===== config.mk =====
export PLATFORM = ihp-sg13g2
export DESIGN_NAME = ff_stim_sequencer
export DESIGN_NICKNAME = d
export VERILOG_FILES = /design/src/rtl/ff_test_pkg.sv /design/src/rtl/ff_stim_table.sv /design/src/rtl/ff_stim_sequencer.sv
export SDC_FILE = /design/constraint.sdc
export NUM_CORES = 1
export LEC_CHECK = 0
export BUFFER_PORTS_ARGS = -buffer_cell sg13g2_buf_2
export CORE_UTILIZATION = 59
export CTS_CLUSTER_DIAMETER = 200
export CTS_CLUSTER_SIZE = 6
export DETAILED_ROUTE_END_ITERATION = 10
export PLACE_DENSITY = 0.93
export SLEW_MARGIN = 0
export SYNTH_ARGS = -nofsm -noshare
export SYNTH_HDL_FRONTEND = slang
export SYNTH_HIERARCHICAL = 1
export SYNTH_SLANG_ARGS = --single-unit

===== constraint.sdc =====
create_clock -name clock -period 2.3 [get_ports clock]
set_clock_uncertainty 0.2 [all_clocks]
set_input_delay 0.23 -clock clock [delete_from_list [all_inputs] [get_ports clock]]
set_output_delay 0.23 -clock clock [all_outputs]
set_load 0.005 [all_outputs]

===== src/rtl/ff_test_pkg.sv =====
// Shared definitions for the flip-flop stimulus sequencer: the sequencer
// state encoding, bit positions inside a stimulus vector
// {exp, in, set_n, reset_n}, and the idle vector that keeps the cell under
// test out of reset/set with its data input low.
package ff_test_pkg;

  typedef enum logic [1:0] {
    ST_IDLE = 2'd0,
    ST_RUN  = 2'd1,
    ST_DONE = 2'd2
  } seq_state_t;

  localparam int VEC_W       = 4;
  localparam int VEC_EXP     = 3;
  localparam int VEC_IN      = 2;
  localparam int VEC_SET_N   = 1;
  localparam int VEC_RESET_N = 0;

  localparam logic [VEC_W-1:0] IDLE_VEC = 4'b0011;

endpackage


===== src/rtl/ff_stim_table.sv =====
// DEPTH x 4 stimulus vector register file: synchronous write, combinational
// read, and every entry returns to the idle vector on reset.
module ff_stim_table
  import ff_test_pkg::*;
#(
  parameter int DEPTH = 8
) (
  input  logic                     clock,
  input  logic                     reset,
  input  logic                     we,
  input  logic [$clog2(DEPTH)-1:0] wr_addr,
  input  logic [VEC_W-1:0]         wr_data,
  input  logic [$clog2(DEPTH)-1:0] rd_addr,
  output logic [VEC_W-1:0]         rd_data
);

  logic [VEC_W-1:0] mem [DEPTH];

  // Table storage: clear to the idle vector on reset, otherwise accept writes.
  always_ff @(posedge clock) begin
    if (reset) begin
      for (int i = 0; i < DEPTH; i++) begin
        mem[i] <= IDLE_VEC;
      end
    end else if (we) begin
      mem[wr_addr] <= wr_data;
    end
  end

  assign rd_data = mem[rd_addr];

endmodule


===== src/rtl/ff_stim_sequencer.sv =====
// Stimulus/response sequencer for single-bit flip-flop cells. Plays a table
// of {exp, in, set_n, reset_n} vectors, holding each for HOLD_CYCLES clocks,
// checks the cell output on the last hold cycle, and reports a saturating
// mismatch count plus the index of the first failure.
// Optional build macro FF_STIM_LOOP_EN adds a 'loop' input that replays the
// table continuously until stop.
module ff_stim_sequencer
  import ff_test_pkg::*;
#(
  parameter int DEPTH       = 8,
  parameter int HOLD_CYCLES = 2,
  parameter int CNTW        = 8
) (
  input  logic                     clock,
  input  logic                     reset,
  input  logic                     wr_en,
  input  logic [$clog2(DEPTH)-1:0] wr_addr,
  input  logic [VEC_W-1:0]         wr_data,
  input  logic [$clog2(DEPTH):0]   seq_len,
  input  logic                     start,
  input  logic                     stop,
`ifdef FF_STIM_LOOP_EN
  input  logic                     loop,
`endif
  input  logic                     dut_out,
  output logic                     ff_reset_n,
  output logic                     ff_set_n,
  output logic                     ff_in,
  output logic                     busy,
  output logic                     done,
  output logic [CNTW-1:0]          mismatch_count,
  output logic                     fail_valid,
  output logic [$clog2(DEPTH)-1:0] fail_idx
);

  localparam int AW = $clog2(DEPTH);
  localparam int HW = (HOLD_CYCLES > 1) ? $clog2(HOLD_CYCLES) : 1;

  localparam logic [AW:0]     LEN_MAX   = (AW+1)'(DEPTH);
  localparam logic [AW:0]     LEN_ONE   = (AW+1)'(1);
  localparam logic [AW-1:0]   IDX_ONE   = AW'(1);
  localparam logic [HW-1:0]   HOLD_ONE  = HW'(1);
  localparam logic [HW-1:0]   HOLD_LAST = HW'(HOLD_CYCLES - 1);
  localparam logic [CNTW-1:0] CNT_ONE   = CNTW'(1);

  // Saturating increment for the mismatch counter.
  function automatic logic [CNTW-1:0] sat_inc(input logic [CNTW-1:0] v);
    return (&v) ? v : v + CNT_ONE;
  endfunction

  // Clamp a requested run length to the table depth.
  function automatic logic [AW:0] clamp_len(input logic [AW:0] len);
    return (len > LEN_MAX) ? LEN_MAX : len;
  endfunction

  seq_state_t       state;
  logic [AW-1:0]    idx;
  logic [HW-1:0]    hold_cnt;
  logic [AW:0]      len_q;
  logic             exp_q;
  logic [AW-1:0]    rd_addr;
  logic [VEC_W-1:0] rd_data;
  logic [VEC_W-1:0] vec_first;
  logic             tbl_we;
  logic             loop_on;
  logic             last_hold;
  logic             last_vec;
  logic             miss;
  logic             start_ok;

`ifdef FF_STIM_LOOP_EN
  assign loop_on = loop;
`else
  assign loop_on = 1'b0;
`endif

  // Table writes are locked out while a run is in progress.
  assign tbl_we    = wr_en && (state != ST_RUN);
  assign last_hold = (hold_cnt == HOLD_LAST);
  assign last_vec  = ({1'b0, idx} == (len_q - LEN_ONE));
  assign miss      = (dut_out != exp_q);
  assign start_ok  = start && (seq_len != '0);

  // The read port always points at the vector to load on the next switch:
  // entry 0 outside a run or at a wrap, the following entry inside a run.
  assign rd_addr = ((state == ST_RUN) && !last_vec) ? idx + IDX_ONE : '0;

  // A write to entry 0 in the start cycle must be seen by the first vector.
  assign vec_first = (wr_en && (wr_addr == '0)) ? wr_data : rd_data;

  ff_stim_table #(
    .DEPTH(DEPTH)
  ) u_table (
    .clock  (clock),
    .reset  (reset),
    .we     (tbl_we),
    .wr_addr(wr_addr),
    .wr_data(wr_data),
    .rd_addr(rd_addr),
    .rd_data(rd_data)
  );

  // Sequencer FSM, hold counter and response checker.
  always_ff @(posedge clock) begin
    if (reset) begin
      state          <= ST_IDLE;
      idx            <= '0;
      hold_cnt       <= '0;
      len_q          <= '0;
      exp_q          <= IDLE_VEC[VEC_EXP];
      ff_reset_n     <= IDLE_VEC[VEC_RESET_N];
      ff_set_n       <= IDLE_VEC[VEC_SET_N];
      ff_in          <= IDLE_VEC[VEC_IN];
      busy           <= 1'b0;
      done           <= 1'b0;
      mismatch_count <= '0;
      fail_valid     <= 1'b0;
      fail_idx       <= '0;
    end else begin
      case (state)
        ST_IDLE, ST_DONE: begin
          if (start_ok) begin
            state          <= ST_RUN;
            busy           <= 1'b1;
            done           <= 1'b0;
            mismatch_count <= '0;
            fail_valid     <= 1'b0;
            fail_idx       <= '0;
            len_q          <= clamp_len(seq_len);
            idx            <= '0;
            hold_cnt       <= '0;
            exp_q          <= vec_first[VEC_EXP];
            ff_reset_n     <= vec_first[VEC_RESET_N];
            ff_set_n       <= vec_first[VEC_SET_N];
            ff_in          <= vec_first[VEC_IN];
          end
        end

        ST_RUN: begin
          // The compare on the last hold cycle is always recorded, even if
          // stop arrives in the same cycle.
          if (last_hold && miss) begin
            mismatch_count <= sat_inc(mismatch_count);
            if (!fail_valid) begin
              fail_valid <= 1'b1;
              fail_idx   <= idx;
            end
          end

          if (stop) begin
            state      <= ST_IDLE;
            busy       <= 1'b0;
            idx        <= '0;
            hold_cnt   <= '0;
            ff_reset_n <= IDLE_VEC[VEC_RESET_N];
            ff_set_n   <= IDLE_VEC[VEC_SET_N];
            ff_in      <= IDLE_VEC[VEC_IN];
          end else if (last_hold) begin
            hold_cnt <= '0;
            if (last_vec && !loop_on) begin
              state      <= ST_DONE;
              busy       <= 1'b0;
              done       <= 1'b1;
              idx        <= '0;
              ff_reset_n <= IDLE_VEC[VEC_RESET_N];
              ff_set_n   <= IDLE_VEC[VEC_SET_N];
              ff_in      <= IDLE_VEC[VEC_IN];
            end else begin
              idx        <= last_vec ? '0 : idx + IDX_ONE;
              exp_q      <= rd_data[VEC_EXP];
              ff_reset_n <= rd_data[VEC_RESET_N];
              ff_set_n   <= rd_data[VEC_SET_N];
              ff_in      <= rd_data[VEC_IN];
            end
          end else begin
            hold_cnt <= hold_cnt + HOLD_ONE;
          end
        end

        default: begin
          state <= ST_IDLE;
          busy  <= 1'b0;
        end
      endcase
    end
  end

endmodule


# Yosys cells after proc, flatten, opt, wreduce, memory -nomap -nowiden
# Memories as Yosys holds them, arrays and structs flattened.
# Index checks and enable logic that the tools add are counted.
op_classes:
  addsub: 4
  mul: 0
  n_div: 0
  order_cmp: 1
  n_eq_ne: 15
  n_shift: 0
  n_mux: 63
  bitwise: 0
  n_reduce_logical: 22
ops:
  columns: ["cell", "n"]
  rows:
  - ["$mux W1", 33]
  - ["$mux W3", 8]
  - ["$mux W8", 3]
  - ["$pmux W1 S2", 8]
  - ["$pmux W8 S2", 1]
  - ["$ne A2 B2 Y1 const B", 7]
  - ["$mux W4", 3]
  - ["$pmux W3 S2", 2]
  - ["$reduce_and A5 Y1", 2]
  - ["$reduce_and A3 Y1", 3]
  - ["$add A8 B1 Y8 const B", 1]
  - ["$mux W2", 4]
  - ["$reduce_and A4 Y1", 2]
  - ["$reduce_and A8 Y1", 1]
  - ["$ne A3 B3 Y1 const B", 2]
  - ["$logic_and A1 B1 Y1", 5]
  - ["$eq A3 B4 Y1", 1]
  - ["$gt A4 B4 Y1 const B", 1]
  - ["$ne A2 B1 Y1 const B", 2]
  - ["$pmux W2 S2", 1]
  - ["$reduce_and A2 Y1", 2]
  - ["$reduce_bool A4 Y1", 1]
  - ["$reduce_or A4 Y1", 1]
  - ["$sub A4 B1 Y4 const B", 1]
  - ["10 further kinds", 10]
word_totals:
  regBits: 28
  latchBits: 0
  ram_bits: 32
  romBits: 0
  inputBits: 17
  out_inout_bits: 17
  word_cells: 119
  n_memories: 1
memory_table:
  columns: ["name", "depth", "word_bits", "rd", "rd_clocked_by_memory_dff", "write_ports", "line_no", "rtl"]
  rows:
  - ["u_table.mem", 8, 4, 1, 0, 8, "ff_stim_table.sv:17", "logic [VEC_W-1:0] mem [DEPTH];"]

# Longest topological paths before layout
# Gate-level depths: netlist (run 1).
# An unclocked memory read counts as a cell.
depth:
  ltp_word: 10
  ltp_mapped: 11
  mapped_depth_nobuf: 10

# Hierarchy
# The synthesis (run 1) kept the hierarchy.
by_module_without_submodules:
  columns: ["mod", "instances", "cells_each", "area_per_inst_um2", "seq_area_each_um2"]
  rows:
  - ["ff_stim_table", 1, 128, 3037.3, 1567.6]
  - ["ff_stim_sequencer", 1, 196, 2977.3, 1322.7]

# Worst setup path after synthesis (run 1)
# No wires, ideal clock.
synth_timing:
  path_type: "register to register"
  startpoint: "reg len_q[0]"
  endpoint: "reg ff_in"
  setup_ns: 0.119
  arrival_ns: 1.658
  t_required_ns: 1.981
  slack_ns: 0.323
  stages_incl_launch_ff: 12
  n_path_buf: 1
  period_less_slack_ns: 1.977
  path_cell_list: "dfrbpq_1 nor2_1 mux2_1 a21oi_1 nor2_1 nor3_1 buf_2 mux4_1 mux2_1 mux2_1 nor2b_1 a21o_1"
synth_between:
  elab_chain_cells: 10
  word_cells_on_any_way: 12
  cone_classes: "add/sub (1); eq/ne (1); mux (7); reduce/logical (2); memory (1)"
synth_lines:
  columns: ["item", "line_no", "rtl"]
  rows:
  - ["from (decl)", "ff_stim_sequencer.sv:59", "logic [AW:0] len_q;"]
  - ["from (signal assigned)", "ff_stim_sequencer.sv:129", "len_q <= clamp_len(seq_len);"]
  - ["$sub A4 B1 Y4 *", "ff_stim_sequencer.sv:80", "assign last_vec = ({1'b0, idx} == (len_q - LEN_ONE));"]
  - ["$eq A3 B4 Y1 *", "ff_stim_sequencer.sv:80", null]
  - ["$logic_not A1 Y1 *", "ff_stim_sequencer.sv:86", "assign rd_addr = ((state == ST_RUN) && !last_vec) ? idx + IDX_ONE : '0;"]
  - ["$logic_and A1 B1 Y1 *", "ff_stim_sequencer.sv:86", null]
  - ["$mux W3 *", "ff_stim_sequencer.sv:86", null]
  - ["net rd_addr[2]", "ff_stim_sequencer.sv:61", "logic [AW-1:0] rd_addr;"]
  - ["$mem_v2 Z8 W4 *", null, null]
  - ["net rd_data[2]", "ff_stim_sequencer.sv:62", "logic [VEC_W-1:0] rd_data;"]
  - ["$mux W1", "ff_stim_sequencer.sv:160", "if (last_vec && !loop_on) begin"]
  - ["$mux W1", "ff_stim_sequencer.sv:158", "end else if (last_hold) begin"]
  - ["$mux W1", "ff_stim_sequencer.sv:150", "if (stop) begin"]
  - ["$pmux W1 S2 *", "ff_stim_sequencer.sv:120", "case (state)"]
  - ["to (signal assigned)", "ff_stim_sequencer.sv:157", "ff_in <= IDLE_VEC[VEC_IN];"]
  - ["to (signal assigned)", "ff_stim_sequencer.sv:167", "ff_in <= IDLE_VEC[VEC_IN];"]
  - ["to (signal assigned)", "ff_stim_sequencer.sv:173", "ff_in <= rd_data[VEC_IN];"]
  - ["to (decl)", "ff_stim_sequencer.sv:28", "output logic ff_in,"]
# The timed path passes the listed nets; every way through them passes the cells marked *. The select of a mux whose other input is x is not followed.
# A chain may end at the register's enable or synchronous reset.

# Final worst setup path (run 1)
# Ends and elaborated chain as after synthesis.

==> impl_metrics.yaml, run 1 <==
hold_path:
  hold_start: "wr_addr[2]"
  hp-class: "in2reg"
  whs_endpoint: "u_table/mem[1][2]"
  min_path_cells: 3
logic_synthesis:
  synth-seq-cells: 59
  yosys_warnings: 4
  synthDistinctLibCells: 36
  synth_area_sq_um: 6010
  synthesis.instances: 324
  yosysSeqAreaShare_pct: 48.1
  post_synth.cell_area_avg_sq_um: 18.6
cells_and_area:
  multi_input_area_sq_um: 2910
  syn2layout_area_growth_pct: 21.9
  drive_gt1_share_pct: 13.7
  antenna_cells: 0
  final_area_sq_um: 7330
  regArea_sq_um: 2890
  num-nets-final: 467
  fin_util_pct: 74.4
  fillers: 422
  final_cells: 453
  final_cell_mix: "dfrbpq_1, tiehi, mux2_1"
timing:
  setup_viol: 0
  max_freq_mhz: 468
  tightest_slew_ns: 0.399
  fin_setup_tns_ns: 0
  period_needed_ns: 2.14
  drv_fanout: 1
  slew_headroom_pct: 84.1
  fin_ws_ns: 0.163
  rsz0062_at_grt: "false"
  period_share_pct: 92.9
  holdWs_ns: 0.0473
  hold_violations: 0
  finalMaxSlewViolations: 0
route:
  maxUsedRoutingLayer: "Metal4"
  vias_per_cell: 5.90
  dr_wl_metal4_um: 555
  drt_iter0_drc: 248
  vias: 2674
  routedWlPerCell_um: 23.6
  drt_wl_total_um: 10700
  drt-pass1-iter-count: 4
  drt_drc_violations_left: 0
  wl_metal2_um: 5660
  ant_nets: 0
  metal3_length_um: 4460
setup_path:
  r2r_end: "ff_in"
  path_max_fanout: 8
  cp_cell_sequence: "nor2_1 > mux2_1 > a21oi_1 > nor2_1 > nor3_1 > buf_4 > mux4_1 > mux2_1 > mux2_1 > nor2b_1 > a21o_1"
  rr_startpoint: "len_q[0]"
  start_kind: "flip-flop"
  reg2reg_depth: 11
  r2r_setup_slack_ns: 0.16
  critPathKind: "reg2reg"
  cp_slowest_stage_delay_ns: 0.25
  critPathSlowestCell: "mux4_1"
  cp_common_cell: "mux2_1"
  crit_family: "multiplexers"
  critPathCaptureType: "flip-flop"
  worst-path-buf-inv: 1
  arrival_ns: 2.15
  critical_path_required_ns: 2.31
global_routing:
  grt.overflow.total: 0
  antenna_found_initial: 0
  grt_max_degree: 17
  grt_pass1_vias: 2757
  grt_pass1_wl_um: 17400
  grt_usage_pct: 8.66
outcome:
  violations: "fanout limit"
  status: "finished, violations left"
floorplan:
  tap_cells: 0
  die_height_um: 136
  die_w_um: 136
  fp-row-count: 26
  pin_count: 34
  core-area_sq_um: 9860
  start_util_pct: 61.0
  die_area_sq_um: 18500
power_and_ir_drop:
  peakVddDrop_uv: 3980
  p_total_mw: 2.34
  power_density_nw_per_um2: 319
  p_leak_nw: 205
cts:
  cts.sinks: 59
  cts_made_buffers: 17
  cts-root-buf: "buf_4"
  cts_tree: "built"
  cts_setup_buffers: 0
  clock_latency_ns: 0.33
  ctsLongestPathBuffers: 2
  path_clk_slew_ns: 0.03
  htree_num_levels: 4
place:
  gp_congestion: 0.482
  pre_cts_slack_ns: 0.110
  port_buffers: 33
  dpl.hpwl_um: 8050
  placed_cells: 421
  placed_cell_area_sq_um: 6740
run:
  max_cap_violations: 0
==> per-layer routing <==
layer / GRT usage [%] / vias up
Metal5: 0 / -
Metal4: 0.0255 / 0
Metal3: 12.7 / 79
Metal2: 23.1 / 1202
Metal1: - / 1393
==> where the power goes <==
part	switching, mW	total (mW)	internal [mW]
Sequential	0.00941	1.38	1.37
Combinational	0.0749	0.135	0.0598
Clock	0.295	0.824	0.529
Total	0.379	2.34	1.96
==> worst reg2reg max path, stage delays in order, from the launching register on <==
cell and delay, ns:
dfrbpq_1 0.22, nor2_1 0.12, mux2_1 0.20, a21oi_1 0.16, nor2_1 0.12, nor3_1 0.14, buf_4 0.20, mux4_1 0.25
mux2_1 0.12, mux2_1 0.11, nor2b_1 0.07, a21o_1 0.12
==> flip-flops by register name, indices dropped and copies added, names as in the netlist, 2 cells and up <==
signal          cells
fail_idx            3
idx                 3
len_q               4
mismatch_count      8
state               2
u_table/mem        32
==> area by class of cell <==
| class | instances | area share (%) |
|---|---|---|
| inverters | 13 | 0.965 |
| repair buffers | 63 | 8.39 |
| flip-flops and latches | 59 | 39.4 |
| multi-input cells | 237 | 39.7 |
| tie cells | 59 | 5.84 |
| clock buffers | 17 | 5.35 |
| clock inverters | 5 | 0.371 |
==> how the worst max path moves through the flow <==
| stage | endpoint | from | cells after the start |
|---|---|---|---|
| after detailed placement | ff_in | len_q[0] | 11 |
| after floorplan | ff_in | len_q[0] | 11 |
| after global placement | ff_in | len_q[0] | 11 |
| after CTS | ff_in | len_q[0] | 11 |
| after global routing | ff_in | len_q[0] | 11 |
| final | ff_in | len_q[0] | 11 |
==> Yosys cell counts (all sizes together) <==
master	number	area (sq um)
a21o	3	38.1
a21oi	24	223
a221oi	3	43.5
a22oi	3	32.5
and2	3	27.2
and3	1	12.7
and4	2	29.0
buf	13	131
dfrbpq	59	2890
inv	13	70.8
mux2	43	780
mux4	8	305
nand2	19	138
nand2b	9	87.1
nand3	9	81.6
nand3b	8	102
nand4	5	54.4
nor2	18	131
nor2b	29	274
nor3	12	138
nor4	3	54.4
o21ai	10	90.7
or2	17	154
or3	2	25.4
or4	3	43.5
tiehi	2	14.5
xnor2	1	14.5
xor2	2	29.0
==> what timing repair did <==
item                                    4_1_cts  5_1_grt
gates resized for setup                       0        1
hold buffers                                 10        0
endpoints found under the setup margin        0        2
hold endpoints to repair                     14        0
==> cells by family after synthesis <==
| logic type | after synthesis | share of synthesized area [%] |
|---|---|---|
| and+or+nand+nor | 140 | 22.5 |
| other | 2 | 0.241 |
| DFF | 59 | 48.1 |
| muxes | 51 | 18.0 |
| buffers and inverters | 26 | 3.35 |
| AOI/OAI and AO/OA | 43 | 7.12 |
| xor gates and xnor gates | 3 | 0.724 |
No activity file was read; power rests on OpenSTA's default activity.
==> run 2: changes to the inputs <==
Settings changed: ABC_AREA set to 1, SYNTH_HIERARCHICAL 1 to not set.
==> impl_metrics.yaml, run 2 <==
outcome:
  status: "finished, violations left"
  violations: "fanout limit"
cts:
  cts_resized: 0
  cts.sinks: 59
  path_clk_slew_ns: 0.03
  clock_latency_ns: 0.33
  cts_setup_buffers: 0
  cts_tree: "built"
  cts_made_buffers: 17
  ctsLongestPathBuffers: 2
  htree_num_levels: 4
  cts_hold_buf: 17
  cts-root-buf: "buf_4"
floorplan:
  tap_cells: 0
  die_height_um: 134
  start_util_pct: 61.9
  core-area_sq_um: 9300
  pin_count: 34
  die_w_um: 134
  fp-row-count: 25
  die_area_sq_um: 17900
setup_path:
  critPathCaptureType: "flip-flop"
  path_max_fanout: 8
  cp_slowest_stage_delay_ns: 0.26
  cp_common_cell: "nand2_2"
  start_kind: "flip-flop"
  critical_path_required_ns: 2.31
  critPathKind: "reg2reg"
  cp_cell_sequence: "nand2_2 > xnor2_1 > inv_2 > nand3_1 > inv_8 > buf_1 > nand2b_1 > a21oi_2 > nand2_2 > nand2_2 > nand2_2 > nand2_2 > nand2_2"
  arrival_ns: 1.94
  critPathSlowestCell: "nand3_1"
power_and_ir_drop:
  clock_power_share_pct: 33.8
  power_frac_seq_pct: 57.6
  p_total_mw: 2.44
  power_density_nw_per_um2: 342
  p_leak_nw: 176
  switching_share_pct: 18.0
  intPower_mw: 2.00
  p_sw_uw: 439
  power_frac_comb_pct: 8.5
  peakVddDrop_uv: 3310
logic_synthesis:
  ys.flop_type: "dfrbpq_1"
  synth-seq-cells: 59
  yosys-top-cells-area: "dfrbpq_1, nand2_1, inv_1"
  synth.most_common_cell: "inv_1"
  yosys_warnings: 1
  synth_top_area_share_pct: 50.2
  post_synth.cell_area_avg_sq_um: 14.7
  synth_area_leader_cell: "dfrbpq_1"
  synth_commonest_cells: "inv_1, dfrbpq_1, nand2_1"
  synthDistinctLibCells: 34
  yosysSeqAreaShare_pct: 50.2
  synth_area_sq_um: 5760
  synthesis.instances: 391
global_routing:
  antenna_found_initial: 0
  grt_max_degree: 17
  grt_usage_pct: 9.36
  grt_pass1_vias: 2912
  grt_pass1_wl_um: 18400
  grt.overflow.total: 0
timing:
  slew_headroom_pct: 86.5
  holdWs_ns: 0.0693
  period_share_pct: 83.7
  drv_fanout: 1
  tightest_slew_ns: 0.339
  hold_violations: 0
  max_freq_mhz: 519
  fin_ws_ns: 0.375
  fin_setup_tns_ns: 0
  finalMaxSlewViolations: 0
  setup_viol: 0
  rsz0062_at_grt: "false"
  period_needed_ns: 1.93
cells_and_area:
  syn2layout_area_growth_pct: 23.9
  regArea_sq_um: 2890
  fin_util_pct: 76.7
  largest_reg_flops: 32
  num-nets-final: 539
  top_regs: "u_table.mem (32), mismatch_count (8), len_q (4)"
  largest_register: "u_table.mem"
  final_cells: 525
  multi_input_area_sq_um: 2340
  final_common_cell: "inv_1"
  antenna_cells: 0
  drive_gt1_share_pct: 16.4
  fillers: 429
  final_area_sq_um: 7130
  final_cell_mix: "inv_1, dfrbpq_1, tiehi"
route:
  drt-pass1-iter-count: 4
  routedWlPerCell_um: 22.0
  drt_drc_violations_left: 0
  ant_nets: 0
  drt_wl_total_um: 11500
  drt_iter0_drc: 237
  vias: 2990
  vias_per_cell: 5.70
place:
  placed_cell_area_sq_um: 6440
  gp_congestion: 0.493
  placed_cells: 486
  port_buffers: 33
  pre_cts_slack_ns: 0.411
  dpl.hpwl_um: 8440
hold_path:
  hp-class: "in2reg"
run:
  max_cap_violations: 0
[run 2: changes by cell type in the layout (fill, tap and decap cells not counted), sizes merged, moves of 16 or more]
| cell | delta |
|---|---|
| nand2 | +52 |
| a22oi | +17 |
| o21ai | +16 |
| mux2 | -43 |
| or2 | -17 |
| nor2 | +22 |
| inv | +56 |
| nor2b | -22 |
[run 2: power by group through the flow]
stage          clock network, mW  registers (mW)  logic (mW)
2_1_floorplan                  0            1.41       0.137
3_3_place_gp                   0            1.42       0.177
3_5_place_dp                   0            1.42       0.184
4_1_cts                    0.841            1.41       0.203
5_1_grt                    0.894            1.41       0.232
6_report                   0.825            1.41       0.208
[run 2: area by class of cell]
| type | instances | share of cell area [%] |
|---|---|---|
| Timing Repair Buffer | 60 | 9.11 |
| Sequential cell | 59 | 40.5 |
| Multi-Input combinational cell | 256 | 32.8 |
| Tie cell | 59 | 6.00 |
| Inverter | 69 | 5.72 |
| Clock buffer | 17 | 5.49 |
| Clock inverter | 5 | 0.382 |
[run 2: logic make-up (layout without fill, tap and decap cells)]
kind of cell,count (synthesis),count (layout),share of synthesized area (%)
simple gates,167,167,24.9
compound gates,85,85,14.7
buf+inv,75,151,9.11
flops,59,59,50.2
xor+xnor,4,4,1.01
other cells,1,59,0.126
[run 2: routing by layer]
layer,vias up,track usage [%],routed length [um]
Metal1,1533,-,-
Metal2,1320,24.7,5850
Metal3,137,13.8,4720
Metal4,0,0.236,958
Metal5,-,0,0
[run 2: final timing paths]
path | to | start | cells past startpoint | slack [ns]
min reg2reg | u_table.mem[4][3] | u_table.mem[4][3] | 2 | 0.09
max reg2reg | ff_in | idx[1] | 13 | 0.37
min | u_table.mem[7][3] | wr_addr[2] | 5 | 0.07
max | ff_in | idx[1] | 13 | 0.37
[run 2: worst max-delay path, delay by kind of cell, from the launching register on]
family,cells,cell delay [ns]
buffers and inverters,3,0.34
flip-flops,1,0.24
AO/OA/AOI/OAI,1,0.10
AND/OR/NAND/NOR,8,0.69
XOR/XNOR,1,0.25
==> run 3: changes to the inputs <==
Settings changed: ABC_AREA 1 to 0, CORE_UTILIZATION 59 to 53, PLACE_DENSITY 0.93 to 0.89.
Clock period 2.3 ns to 1.7 ns, I/O delays scaled along.
==> impl_metrics.yaml, run 3 <==
floorplan:
  core-area_sq_um: 10600
  start_util_pct: 54.6
  tap_cells: 0
  die_area_sq_um: 19400
  pin_count: 34
  fp-row-count: 27
  die_height_um: 139
  die_w_um: 139
global_routing:
  grt_usage_pct: 8.45
  grt_pass1_vias: 2977
  grt_max_degree: 17
  grt.overflow.total: 0
  antenna_found_initial: 0
  grt_pass1_wl_um: 18500
cells_and_area:
  antenna_cells: 0
  fillers: 499
  drive_gt1_share_pct: 11.5
  fin_util_pct: 69.0
  num-nets-final: 519
  syn2layout_area_growth_pct: 26.5
  regArea_sq_um: 2890
  largest_register: "u_table.mem"
  final_cell_mix: "dfrbpq_1, tiehi, o21ai_1"
  largest_reg_flops: 32
  multi_input_area_sq_um: 2630
  top_regs: "u_table.mem (32), mismatch_count (8), len_q (4)"
hold_path:
  whs_endpoint: "u_table.mem[0][3]"
  hold_start: "wr_en"
  min_path_cells: 5
  hp-class: "in2reg"
route:
  vias_per_cell: 5.83
  drt_wl_total_um: 11200
  routedWlPerCell_um: 22.3
  drt-pass1-iter-count: 4
  drt_iter0_drc: 211
  drt_drc_violations_left: 0
  vias: 2946
  ant_nets: 0
setup_path:
  critPathCaptureType: "flip-flop"
  start_kind: "input port"
  startpoint: "seq_len[3]"
  path_max_fanout: 7
  critPathKind: "in2reg"
  reg2reg_depth: 7
  r2r_setup_slack_ns: 0.15
  crit_family: "buffers and inverters"
  arrival_ns: 1.67
  cp_cell_sequence: "dlygate4sd3_1 > buf_2 > or4_1 > nand2_2 > buf_2 > nand3_1 > a21oi_1 > dlygate4sd3_1"
  cp_slowest_stage_delay_ns: 0.37
  r2r_end: "ff_reset_n"
  worst-path-buf-inv: 4
  rr_startpoint: "busy"
  critical_path_required_ns: 1.71
  critPathSlowestCell: "dlygate4sd3_1"
timing:
  fin_setup_tns_ns: 0
  rsz0062_at_grt: "false"
  hold_violations: 0
  tightest_slew_ns: 0.311
  max_freq_mhz: 602
  slew_headroom_pct: 87.6
  period_needed_ns: 1.66
  fin_ws_ns: 0.0391
  finalMaxSlewViolations: 0
  setup_viol: 0
  period_share_pct: 97.7
  drv_fanout: 1
logic_synthesis:
  synthDistinctLibCells: 29
  synthesis.instances: 361
  synth-seq-cells: 59
  synth_commonest_cells: "dfrbpq_1, o21ai_1, nand2_1"
  yosys_warnings: 1
  synth_area_sq_um: 5770
  synth_area_leader_cell: "dfrbpq_1"
  post_synth.cell_area_avg_sq_um: 16.0
  synth_top_area_share_pct: 50.1
  synth.most_common_cell: "dfrbpq_1"
  yosys-top-cells-area: "dfrbpq_1, o21ai_1, a21oi_1"
  yosysSeqAreaShare_pct: 50.1
  ys.flop_type: "dfrbpq_1"
cts:
  cts.sinks: 59
  cts_made_buffers: 17
  cts_tree: "built"
  cts-root-buf: "buf_4"
  clock_latency_ns: 0.33
  htree_num_levels: 4
  ctsLongestPathBuffers: 2
  path_clk_slew_ns: 0.03
place:
  pre_cts_slack_ns: 0.0716
  port_buffers: 33
  dpl.hpwl_um: 8440
  gp_congestion: 0.505
power_and_ir_drop:
  power_density_nw_per_um2: 439
  peakVddDrop_uv: 5370
  p_leak_nw: 250
run:
  max_cap_violations: 0
outcome:
  status: "finished, violations left"
  violations: "fanout limit"
## run 3: routing by layer
layer,up-vias,track usage (%),wire [um]
Metal1,1524,-,-
Metal2,1319,22.7,5850
Metal3,103,12.4,4840
Metal4,0,0.0721,559
Metal5,-,0,0
## run 3: worst register-to-register path, stage delays in order, from the launching register on
cell and delay, ns:
dfrbpq_1 0.21, nor2b_2 0.14, buf_1 0.13, nor3_1 0.26
buf_2 0.19, nand2_1 0.09, o21ai_1 0.13, a22oi_1 0.08
## run 3: layout make-up
cell class / instances / share of cell area, %
inverters: 16 / 1.19
repair buffers: 86 / 11.6
multi-input cells: 263 / 36.0
clock buffers: 17 / 5.37
tie cells: 59 / 5.86
clock inverters: 5 / 0.373
flip-flops and latches: 59 / 39.6
## run 3: timing repair
action	CTS	global route
hold buffers	17	0
resized for setup	0	3
hold endpoints to repair	43	0
setup endpoints to repair	0	14
setup buffers	0	5
## run 3: cell families after synthesis
| family | after synthesis | synth area share, % |
|---|---|---|
| simple gates | 146 | 22.7 |
| flops | 59 | 50.1 |
| compound gates | 94 | 15.7 |
| other cells | 1 | 0.126 |
| buf+inv | 38 | 4.37 |
| mux | 15 | 5.06 |
| xor+xnor | 8 | 2.01 |
## run 3: power breakdown
| part | internal, mW | total (mW) | switching, mW |
|---|---|---|---|
| combinational | 0.0910 | 0.208 | 0.117 |
| clock | 0.716 | 1.12 | 0.405 |
| sequential | 1.86 | 1.88 | 0.0156 |
## run 3: how the worst max path moves through the flow
stage               slack, ns  cells past startpoint                end
finish                   0.04                      8           hold_cnt
global route            0.005                      8           hold_cnt
CTS                      0.02                      8           hold_cnt
detailed placement       0.07                      7              exp_q
global placement         0.15                      7              ff_in
floorplan                0.31                      6  mismatch_count[3]
## run 3: metrics by stage
stage,hold slack [ns],std cells,area (sq um),power [mW]
final,0.0403,505,7300,3.20
after global routing,0.0269,505,7300,3.32
after global placement,0.0829,461,6560,2.06
after floorplan,0.0656,419,6190,2.01
after CTS,0.0226,500,7250,3.22
after detailed placement,0.0848,461,6560,2.07
